`config.mk`:
```
export PLATFORM = asap7
export DESIGN_NAME = pipe_fetch_ctrl
export DESIGN_NICKNAME = d
export VERILOG_FILES = /design/src/rtl/pipe_fetch_ctrl.sv
export SDC_FILE = /design/constraint.sdc
export NUM_CORES = 1
export LEC_CHECK = 0
export BUFFER_PORTS_ARGS = -buffer_cell BUFx3_ASAP7_75t_R
export CAP_MARGIN = 5
export CORE_AREA = 1.5 1.5 14.2 19.4
export CORNER = TC
export DETAILED_ROUTE_END_ITERATION = 10
export DIE_AREA = 0 0 15.7 20.9
export GPL_TIMING_DRIVEN = 0
export PLACE_DENSITY = 0.78
export SYNTH_ARGS = -nofsm -noshare
export SYNTH_HDL_FRONTEND = slang
export SYNTH_SLANG_ARGS = --single-unit
```
`constraint.sdc`:
```
# times in ps, capacitances in fF
create_clock -name clk -period 677 [get_ports clk]
set_clock_uncertainty 15 [all_clocks]
set_input_delay 33.85 -clock clk [delete_from_list [all_inputs] [get_ports clk]]
set_output_delay 33.85 -clock clk [all_outputs]
set_load 2 [all_outputs]
```
`src/rtl/pipe_fetch_ctrl.sv`:
```
// pipe_fetch_ctrl: in-order instruction fetch front-end with a circular response buffer.
// Latency: request at t, response at t+k, presented at t+k+1 (t+k when PIPE_FETCH_RESP_BYPASS_EN is defined).
// Backpressure: next_stall holds the buffer; new requests stop once buffer + drop credits are exhausted.
//
// Ports:
//   clk, reset                       clock and synchronous active-high reset
//   sd                               security-domain tag (all other ports share this domain)
//   imemreq_val/rdy/addr             instruction-memory request channel (addr = current PC)
//   imemresp_val/data                in-order response channel, always accepted
//   redirect_val/target              squash from downstream with the new PC
//   next_stall                       stall from downstream stage
//   next_val/pc/inst                 presented instruction to downstream stage
// Optional build macro: PIPE_FETCH_RESP_BYPASS_EN (combinational response-to-output bypass).

module pipe_fetch_ctrl #(
  parameter int unsigned             p_addr_nbits   = 32,
  parameter int unsigned             p_data_nbits   = 32,
  parameter logic [p_addr_nbits-1:0] p_reset_pc     = 32'h00000200,
  parameter int unsigned             p_max_inflight = 2
) (
  input  logic                    clk,
  input  logic                    reset,
  input  logic                    sd,
  output logic                    imemreq_val,
  input  logic                    imemreq_rdy,
  output logic [p_addr_nbits-1:0] imemreq_addr,
  input  logic                    imemresp_val,
  input  logic [p_data_nbits-1:0] imemresp_data,
  input  logic                    redirect_val,
  input  logic [p_addr_nbits-1:0] redirect_target,
  input  logic                    next_stall,
  output logic                    next_val,
  output logic [p_addr_nbits-1:0] next_pc,
  output logic [p_data_nbits-1:0] next_inst
);

  localparam int unsigned PW = $clog2(p_max_inflight);
  localparam int unsigned CW = PW + 1;
  localparam logic [CW:0] CREDIT_LIMIT = (CW+1)'(p_max_inflight);

  // The domain tag carries no logic here; every port is in the same domain.
  logic unused_sd;
  assign unused_sd = sd;

  logic [p_addr_nbits-1:0]   pc_q, pc_d;
  logic [p_max_inflight-1:0] alloc_q, alloc_d;
  logic [p_max_inflight-1:0] filled_q, filled_d;
  logic [p_addr_nbits-1:0]   bpc_q   [p_max_inflight];
  logic [p_data_nbits-1:0]   binst_q [p_max_inflight];
  logic [PW-1:0]             rd_ptr_q, rd_ptr_d;
  logic [PW-1:0]             wr_ptr_q, wr_ptr_d;
  // Oldest allocated-but-unfilled entry; responses return in order so this just walks forward.
  logic [PW-1:0]             fill_ptr_q, fill_ptr_d;
  logic [CW-1:0]             occ_q, occ_d;
  logic [CW-1:0]             drop_q, drop_d;

  logic [CW-1:0] unfilled;
  logic          credit_ok;
  logic          req_fire;
  logic          resp_drop;
  logic          resp_fill;
  logic          head_alloc;
  logic          head_filled;
  logic          deq;

  always_comb begin
    unfilled = '0;
    for (int i = 0; i < int'(p_max_inflight); i++) begin
      unfilled = unfilled + CW'(alloc_q[i] && !filled_q[i]);
    end
  end

  // Credits use registered occupancy only, so a same-cycle dequeue never frees a slot early.
  assign credit_ok    = ({1'b0, occ_q} + {1'b0, drop_q}) < CREDIT_LIMIT;
  assign imemreq_val  = !reset && !redirect_val && credit_ok;
  assign imemreq_addr = pc_q;
  assign req_fire     = imemreq_val && imemreq_rdy;

  assign resp_drop   = imemresp_val && (drop_q != '0);
  assign resp_fill   = imemresp_val && (drop_q == '0) && !redirect_val;
  assign head_alloc  = alloc_q[rd_ptr_q];
  assign head_filled = filled_q[rd_ptr_q];
  assign next_pc     = bpc_q[rd_ptr_q];

`ifdef PIPE_FETCH_RESP_BYPASS_EN
  // An unfilled head is always the fill target, so a live response can be forwarded directly.
  logic head_bypass;
  assign head_bypass = resp_fill && head_alloc && !head_filled;
  assign next_val    = !reset && !redirect_val && head_alloc && (head_filled || head_bypass);
  assign next_inst   = head_filled ? binst_q[rd_ptr_q] : imemresp_data;
`else
  assign next_val    = !reset && !redirect_val && head_alloc && head_filled;
  assign next_inst   = binst_q[rd_ptr_q];
`endif

  assign deq = next_val && !next_stall;

  always_comb begin
    pc_d       = pc_q;
    alloc_d    = alloc_q;
    filled_d   = filled_q;
    rd_ptr_d   = rd_ptr_q;
    wr_ptr_d   = wr_ptr_q;
    fill_ptr_d = fill_ptr_q;
    occ_d      = occ_q;
    drop_d     = drop_q;
    if (redirect_val) begin
      // Every unfilled entry still has a response coming; those become drops.
      // The response landing this cycle is consumed here, hence the subtraction.
      pc_d       = redirect_target;
      alloc_d    = '0;
      filled_d   = '0;
      rd_ptr_d   = '0;
      wr_ptr_d   = '0;
      fill_ptr_d = '0;
      occ_d      = '0;
      drop_d     = drop_q + unfilled - CW'(imemresp_val);
    end else begin
      if (req_fire) begin
        alloc_d[wr_ptr_q]  = 1'b1;
        filled_d[wr_ptr_q] = 1'b0;
        wr_ptr_d           = wr_ptr_q + PW'(1);
        pc_d               = pc_q + p_addr_nbits'(4);
      end
      if (resp_drop) begin
        drop_d = drop_q - CW'(1);
      end
      if (resp_fill) begin
        filled_d[fill_ptr_q] = 1'b1;
        fill_ptr_d           = fill_ptr_q + PW'(1);
      end
      // Applied last so a bypassed head leaves without remaining marked filled.
      if (deq) begin
        alloc_d[rd_ptr_q]  = 1'b0;
        filled_d[rd_ptr_q] = 1'b0;
        rd_ptr_d           = rd_ptr_q + PW'(1);
      end
      occ_d = occ_q + CW'(req_fire) - CW'(deq);
    end
  end

  always_ff @(posedge clk) begin
    if (reset) begin
      pc_q       <= p_reset_pc;
      alloc_q    <= '0;
      filled_q   <= '0;
      rd_ptr_q   <= '0;
      wr_ptr_q   <= '0;
      fill_ptr_q <= '0;
      occ_q      <= '0;
      drop_q     <= '0;
    end else begin
      pc_q       <= pc_d;
      alloc_q    <= alloc_d;
      filled_q   <= filled_d;
      rd_ptr_q   <= rd_ptr_d;
      wr_ptr_q   <= wr_ptr_d;
      fill_ptr_q <= fill_ptr_d;
      occ_q      <= occ_d;
      drop_q     <= drop_d;
    end
  end

  // Payload storage needs no reset; validity lives in alloc/filled.
  always_ff @(posedge clk) begin
    if (req_fire) begin
      bpc_q[wr_ptr_q] <= pc_q;
    end
    if (resp_fill) begin
      binst_q[fill_ptr_q] <= imemresp_data;
    end
  end

  // A response must always match an outstanding request or a pending drop.
  assert property (@(posedge clk) disable iff (reset)
    imemresp_val |-> ((drop_q != '0) || (unfilled != '0)));

endmodule

```
==> impl_metrics.toml, run 1 <==
[global_routing]
grt_pass1_wl_um = 4820
busiest_layer = "M3"
gr-usage-m3_pct = 26.0
use_m4_pct = 2.96
grt_usage_pct = 11.3
grt_pass1_vias = 9739
grt-ovfl-total = 0
grtUsagem2_pct = 22.4
grt_max_degree = 17

[logic_synthesis]
yosysMostFrequentCell = "DFFHQNx1"
synthCells = 973
yosys_warnings = 1
yosys.area.top_type_share_pct = 41.6
yosys.area.top_type = "DFFHQNx1"
synth_flop_cell = "DFFHQNx1"
synth_top_cells_by_area = "DFFHQNx1, OA21x2, NAND2x1, AO21x1, NOR2x1"
yosys-top-cells-count = "DFFHQNx1, OA21x2, NAND2x1, INVx1, AO21x1"
ys_async_sr_fraction_pct = 0
synth_nets = 1044
ys_types = 39
yosys_register_bits = 172
syn_area_um2 = 121
synth-seq-area-share_pct = 41.6
syn_avg_cell_area_um2 = 0.124

[sta]
tightest_slew_ps = 67.9
slew_headroom_pct = 78.8
finalSetupViolCount = 0
min_period_ps = 343
min_period_over_period_pct = 50.7
slew_viol_final = 0
fin_tns_setup_ps = 0
max_freq_ghz = 2.92
rsz0062_at_grt = "no"
hold_viol_final = 0

[routing]
drcViolationCount = 0
drtPass1Iterations = 3
detail-route-antenna-nets = 0
wl_um = 3090
vias = 10100
drt_iter0_drc = 197
via_per_inst = 6.70
detail_route.wl_per_cell_um = 2.04

[finish]
diodes = 0
layout-drive-gt1-share_pct = 49.0
fin_nets = 1443
final_cells = 1513
final_core_util_pct = 72.4
areaGrowthSynthToFinish_pct = 33.3
fin_area_um2 = 161

[flow_run]
max_cap_violations = 0

[cts]
cts_tree = "built"
cts_hold_buf = 212
h-tree-depth = 4
clock_latency_ps = 85
clockBufferDepth = 2
clkTransAtPathRegs_ps = 16
numCtsBuffers = 17
ctsResizeCount = 0
postCtsSetupBuffers = 0
cts-root-buf = "BUFx4"
clock-sinks = 172

[power]
total_leakage_power_nw = 145
pwr_density_cell_nw_per_um2 = 6600
irDropWorstVdd_mv = 2.72

[critical_path]
cp-end-kind = "output pin"
r2r_cells = 7
worstPathRequired_ps = 628
worstSetupStartpointType = "flop"
path_max_fanout = 10
crit_type = "reg -> out"
crit_arrival_ps = 294

[placement]
dp_hpwl_um = 2190
portBuffers = 167
placed_cells = 1270
placed_cell_area_um2 = 139
gp_congestion = 0.558

[floorplanning]
rows = 65
die_w_um = 15.7
start_util_pct = 54.3
dieArea_um2 = 328
die_height_um = 20.9
ioPinCount = 169
core_um2 = 222

[worst_hold_path]
holdPathStages = 5
worstHoldPathType = "in -> reg"

[status]
status = "finished, final reports clean"
==> power by group <==
part	switching [W]	internal [W]
Clock	0.000109	0.000188
Combinational	0.000122	0.000192
Sequential	0.0000457	0.000404
==> state kept, by name (all words and copies together), names as in the netlist, named ones only <==
register / flops
alloc_q: 2
bpc_q: 64
binst_q: 64
wr_ptr_q: 1
fill_ptr_q: 1
imemreq_addr: 32
filled_q: 2
drop_q: 2
occ_q: 2
rd_ptr_q: 1
==> layer usage <==
layer / part of all wire (%) / vias to the layer above / routed length (um)
M1: - / 4033 / -
M2: 33 / 5391 / 1030
M3: 54 / 614 / 1650
M4: 9.7 / 104 / 300
M5: 3.5 / 0 / 107
M6: 0 / 0 / 0
M7: 0 / - / 0
==> kinds of logic after synthesis <==
logic type      after synthesis  share of synthesized area (%)
compound gates              289                           24.4
xor+xnor                      8                           1.06
buf+inv                     179                           8.60
flops                       172                           41.6
simple gates                325                           24.3
==> worst paths after layout <==
| kind | slack (ps) | start | endpoint |
|---|---|---|---|
| min reg2reg | 53 | bpc_q[0][20]$_DFFE_PP_ | bpc_q[0][20]$_DFFE_PP_ |
| min | 4 | reset | occ_q[1]$_SDFF_PP0_ |
| max reg2reg | 342 | imemreq_addr[12]$_SDFFE_PP0P_ | imemreq_addr[20]$_SDFFE_PP0P_ |
| max | 334 | flop | next_pc[0] |
==> critical path, stage by stage (launching register included) <==
cell and delay (ps):
DFFHQNx1 57, BUFx2 37, BUFx2 46, NAND2x1 20
OA21x2 26, BUFx3 20
==> final cells by class <==
cell class / instances / area (um^2)
Tap cell: 130 / 3.79
Buffer: 66 / 5.37
Sequential cell: 172 / 50.2
Clock buffer: 30 / 6.17
Multi-Input combinational cell: 622 / 60.0
Fill cell: 1161 / 61.1
Timing Repair Buffer: 380 / 30.1
Inverter: 113 / 5.00
==> metrics by stage <==
| step | power [W] | setup slack [ps] | hold WS, ps |
|---|---|---|---|
| after floorplan | 0.000657 | 374 | 25.8 |
| after global placement | 0.000735 | 354 | 41.4 |
| after detailed placement | 0.000737 | 353 | 43.0 |
| after CTS | 0.00106 | 332 | 0.461 |
| after global routing | 0.00109 | 322 | 0.663 |
| final | 0.00106 | 334 | 4.10 |
==> layout by cell type (no fill, tap or decap), types with 3 or more instances in the layout <==
cell and count:
AND4x1 8, OAI21x1 10, XNOR2x2 7, BUFx3 174, BUFx2 268, AOI211x1 3
AO221x1 3, OR3x1 62, DFFHQNx1 172, AOI21x1 8, AND2x2 11, AO32x1 11
INVx1 110, BUFx10 18, NOR2x1 78, BUFx4f 6, OA211x2 10, AO21x1 91
NAND2x1 113, OA21x2 147, BUFx24 4, BUFx6f 4, OR2x2 14, OR4x1 18
AND3x1 9
No activity file was read; power rests on OpenSTA's default activity.
==> inputs of run 2 (changes only) <==
==> constraint.sdc (replaced) <==
# times in ps, capacitances in fF
create_clock -name clk -period 340 [get_ports clk]
set_clock_uncertainty 15 [all_clocks]
set_input_delay 17 -clock clk [delete_from_list [all_inputs] [get_ports clk]]
set_output_delay 17 -clock clk [all_outputs]
set_load 2 [all_outputs]
==> impl_metrics.toml, run 2 (synthesis results as in run 1) <==
[routing]
wl_m3_um = 1740
m4_length_um = 321
drt_iter0_drc = 183
detail-route-antenna-nets = 0
drtPass1Iterations = 4
drcViolationCount = 0
wl_um = 3230
detail_route.wl_per_cell_um = 2.03
via_per_inst = 6.65
vias = 10600
wl_m2_um = 1060

[cts]
clock-sinks = 172
clock_latency_ps = 86
clockBufferDepth = 2
clkTransAtPathRegs_ps = 17
cts_tree = "built"
cts-root-buf = "BUFx4"
numCtsBuffers = 17
h-tree-depth = 4

[status]
status = "finished, final reports clean"

[floorplanning]
die_height_um = 20.9
ioPinCount = 169
start_util_pct = 54.3
die_w_um = 15.7
core_um2 = 222
rows = 65
dieArea_um2 = 328

[global_routing]
grt_pass1_vias = 10000
grt_max_degree = 17
grt_pass1_wl_um = 4950
grt_usage_pct = 11.7
grt-ovfl-total = 0

[critical_path]
crit_buf_inv = 2
worstPathRequired_ps = 396
path_max_fanout = 10
worstSetupStartpointType = "flop"
cp-end-kind = "flop"
crit_type = "reg -> reg"
path_delay_family = "simple AND/OR/NAND/NOR gates"
slowest_delay_ps = 73
worstPathCellList = "OR3x1 > OR4x1 > BUFx6f > OR5x1 > NOR2x1 > AO221x2 > BUFx2"
slowest_stage = "DFFHQNx1"
crit_arrival_ps = 391

[power]
switching_power_w = 0.000560
switching_share_pct = 26.2
pwr_density_cell_nw_per_um2 = 12800
pwr-share-comb_pct = 30.2
p_int_w = 0.00157
irDropWorstVdd_mv = 5.42
power_w = 0.00213
seqPwrFrac_pct = 42.0
total_leakage_power_nw = 151
clkPwrFrac_pct = 27.8

[finish]
layout_common_cells = "BUFx2, BUFx3, DFFHQNx1"
final_cells = 1589
diodes = 0
layout-drive-gt1-share_pct = 51.6
layout_commonest_cell = "BUFx2"
fin_nets = 1519
areaGrowthSynthToFinish_pct = 37.9

[sta]
hold_viol_final = 0
finalSetupViolCount = 0
fin_tns_setup_ps = 0
max_freq_ghz = 2.99
hold-worst-slack_ps = 4.01
rsz0062_at_grt = "no"
slew_headroom_pct = 79.0
tightest_slew_ps = 67.1
slew_viol_final = 0
min_period_ps = 335
min_period_over_period_pct = 98.4

[placement]
placed_cells = 1270
portBuffers = 167
gp_congestion = 0.558
dp_hpwl_um = 2190

[worst_hold_path]
worstHoldPathType = "in -> reg"

[flow_run]
max_cap_violations = 0
-- run 2: worst paths after layout --
kind / slack [ps] / from / endpoint / cells past startpoint
worst max register to register: 5 / imemreq_addr[12]$_SDFFE_PP0P_ / imemreq_addr[20]$_SDFFE_PP0P_ / 7
worst min-delay path: 4 / redirect_target[11] / imemreq_addr[11]$_SDFFE_PP0P_ / 6
worst min register to register: 53 / bpc_q[0][27]$_DFFE_PP_ / bpc_q[0][27]$_DFFE_PP_ / 2
worst max-delay path: 5 / imemreq_addr[12]$_SDFFE_PP0P_ / imemreq_addr[20]$_SDFFE_PP0P_ / 7
-- run 2: what timing repair did --
item                                   in CTS  in global routing
setup buffers                               0                  1
endpoints found under the hold margin     108                 26
setup endpoints to repair                   0                  2
resized for setup                           0                  1
hold buffers                              261                 27
-- run 2: cell type report --
type                            instances  area, um^2
Tap cell                              130        3.79
Fill cell                            1088        55.6
Timing Repair Buffer                  456        35.7
Clock buffer                           30        6.17
Sequential cell                       172        50.2
Multi-Input combinational cell        622        60.0
Inverter                              113        5.00
Buffer                                 66        5.38
-- run 2: layer usage --
| metal | part of all wire [%] | up-vias | GRT usage [%] |
|---|---|---|---|
| M2 | 33 | 5597 | 22.7 |
| M4 | 9.9 | 108 | 2.99 |
| M1 | - | 4185 | - |
| M3 | 54 | 673 | 27.0 |
| M7 | 0 | - | 0 |
| M6 | 0 | 0 | 0 |
| M5 | 3.5 | 0 | 3.16 |
-- run 2: power groups by stage --
| stage | combinational, W | sequential, W | clock (W) |
|---|---|---|---|
| 2_1_floorplan | 0.000403 | 0.000906 | 0 |
| 3_3_place_gp | 0.000552 | 0.000912 | 0 |
| 3_5_place_dp | 0.000555 | 0.000914 | 0 |
| 4_1_cts | 0.000635 | 0.000895 | 0.000593 |
| 5_1_grt | 0.000675 | 0.000903 | 0.000610 |
| 6_report | 0.000645 | 0.000896 | 0.000592 |
-- run 2: tightest hold or removal path, cell delays in order --
cell and delay (ps):
BUFx2 15, BUFx2 17, BUFx3 16, BUFx2 17, AO32x1 19, BUFx2 18
-- run 2: metrics by stage --
step | instance area [um^2] | utilization, % | worst slack [ps]
after CTS | 164 | 74.0 | 5.68
after global placement | 139 | 62.6 | 16.6
after detailed placement | 139 | 62.6 | 16.0
final | 166 | 74.9 | 5.44
after global routing | 166 | 74.9 | 1.33
after floorplan | 121 | - | 36.8
==> inputs of run 3 (changes only) <==
--- a/config.mk
+++ b/config.mk
@@ -9,6 +9,7 @@
 export CAP_MARGIN = 5
 export CORE_AREA = 1.5 1.5 14.2 19.4
 export CORNER = TC
+export CTS_BUF_LIST = BUFx16f_ASAP7_75t_R
 export DETAILED_ROUTE_END_ITERATION = 10
 export DIE_AREA = 0 0 15.7 20.9
 export GPL_TIMING_DRIVEN = 0
==> impl_metrics.toml, run 3 (synthesis results as in run 1) <==
[sta]
slew_viol_final = 0
setup_slack_ps = 14.1
rsz0062_at_grt = "no"
max_freq_ghz = 3.07
min_period_over_period_pct = 95.8
min_period_ps = 326
tightest_slew_ps = 67.0
slew_headroom_pct = 79.1
hold_viol_final = 0
fin_tns_setup_ps = 0
finalSetupViolCount = 0

[floorplanning]
core_um2 = 222
die_height_um = 20.9
start_util_pct = 54.3
dieArea_um2 = 328
rows = 65
ioPinCount = 169
die_w_um = 15.7

[power]
switching_power_w = 0.000576
total_leakage_power_nw = 145
p_int_w = 0.00161
clkPwrFrac_pct = 30.6
irDropWorstVdd_mv = 5.16
switching_share_pct = 26.3
pwr-share-comb_pct = 28.3
seqPwrFrac_pct = 41.1
power_w = 0.00219
pwr_density_cell_nw_per_um2 = 13600

[cts]
cts-root-buf = "BUFx16f"
clock-sinks = 172
cts_tree = "built"
ctsResizeCount = 0
clock_latency_ps = 61
cts_hold_buf = 195
postCtsSetupBuffers = 0
clockBufferDepth = 2
h-tree-depth = 4
numCtsBuffers = 17
clkTransAtPathRegs_ps = 12

[global_routing]
grt_usage_pct = 11.4
grt_pass1_wl_um = 4820
grt_pass1_vias = 9676
grt_max_degree = 17
grt-ovfl-total = 0

[critical_path]
r2r_cells = 6
slowest_stage = "DFFHQNx1"
worstSetupStartpointType = "flop"
worstPathRequired_ps = 371
worstPathCellList = "OR5x2 > OR2x2 > BUFx6f > OR4x1 > AO221x1 > NAND2x2"
path_max_fanout = 10
r2r_end = "imemreq_addr[29]$_SDFFE_PP0P_"
r2r-start = "imemreq_addr[8]$_SDFFE_PP0P_"
crit_arrival_ps = 357
path_delay_family = "simple AND/OR/NAND/NOR gates"
crit_buf_inv = 1
crit_type = "reg -> reg"
rrSetupSlack_ps = 14
slowest_delay_ps = 73
cp-end-kind = "flop"

[finish]
areaGrowthSynthToFinish_pct = 33.0
fillers = 1158
fin_nets = 1425
layout_common_cells = "BUFx2, BUFx3, DFFHQNx1"
diodes = 0
final_cells = 1495
layout_commonest_cell = "BUFx2"
layout-drive-gt1-share_pct = 48.0

[status]
status = "finished, final reports clean"

[routing]
detail_route.wl_per_cell_um = 2.05
drtPass1Iterations = 3
wl_um = 3070
vias = 10100
via_per_inst = 6.74
drcViolationCount = 0
detail-route-antenna-nets = 0
drt_iter0_drc = 168

[worst_hold_path]
min_to = "imemreq_addr[19]$_SDFFE_PP0P_"
worstHoldPathType = "in -> reg"
min_from = "redirect_target[19]"
holdPathStages = 4

[placement]
place_ws_ps = 16.0
placed_cells = 1270
portBuffers = 167
gp_congestion = 0.558
dp_hpwl_um = 2190

[flow_run]
max_cap_violations = 0
run 3: changes by cell type in the layout (fill, tap and decap cells not counted):
cell,delta
BUFx2,-96
INVx1,+4
BUFx16f,+21
BUFx24,-4
BUFx4f,-3
BUFx4,-1
INVx2,+5
BUFx3,-2
BUFx10,-18
run 3: worst register-to-register path, stage delays in order, from the launching register on:
cell	delay (ps)
DFFHQNx1	73
OR5x2	70
OR2x2	34
BUFx6f	24
OR4x1	44
AO221x1	37
NAND2x2	14
run 3: power by group through the flow:
stage                     Clock, W  Sequential [W]  Combinational, W
after floorplan                  0        0.000906          0.000403
after global placement           0        0.000912          0.000552
after detailed placement         0        0.000914          0.000555
after CTS                 0.000672        0.000900          0.000620
after global routing      0.000692        0.000907          0.000651
final                     0.000669        0.000899          0.000620
run 3: layer usage:
layer	wire (um)	vias up	track usage, %
M7	0	-	0
M4	294	97	3.01
M5	101	0	2.87
M2	1020	5358	22.6
M6	0	0	0
M1	-	3997	-
M3	1660	630	26.3
run 3: cell type report:
cell class	count	area [um^2]	area share [%]
Multi-Input combinational cell	622	60.0	37.4
Inverter	113	5.00	3.12
Timing Repair Buffer	362	28.8	18.0
Buffer	66	5.37	3.35
Clock buffer	21	6.74	4.20
Sequential cell	172	50.2	31.3
Clock inverter	9	0.467	0.291
Tap cell	130	3.79	2.36
run 3: per-stage QoR:
step | area (um^2) | util, % | hold WS, ps
global route | 160 | 72.3 | 0.200
detailed placement | 139 | 62.6 | 26.2
global placement | 139 | 62.6 | 24.5
finish | 160 | 72.3 | 1.95
floorplan | 121 | - | 8.96
CTS | 160 | 72.3 | 0.186
run 3: worst max-delay path by stage:
stage,cells past startpoint,slack (ps),startpoint,endpoint
floorplan,6,37,imemreq_addr[6]$_SDFFE_PP0P_,imemreq_addr[29]$_SDFFE_PP0P_
global placement,8,17,drop_q[0]$_SDFFE_PP0P_,bpc_q[0][26]$_DFFE_PP_
detailed placement,6,16,imemreq_addr[8]$_SDFFE_PP0P_,imemreq_addr[29]$_SDFFE_PP0P_
CTS,7,17,drop_q[1]$_SDFFE_PP0P_,bpc_q[0][1]$_DFFE_PP_
global route,9,4,drop_q[1]$_SDFFE_PP0P_,imemreq_addr[15]$_SDFFE_PP0P_
finish,6,14,imemreq_addr[8]$_SDFFE_PP0P_,imemreq_addr[29]$_SDFFE_PP0P_
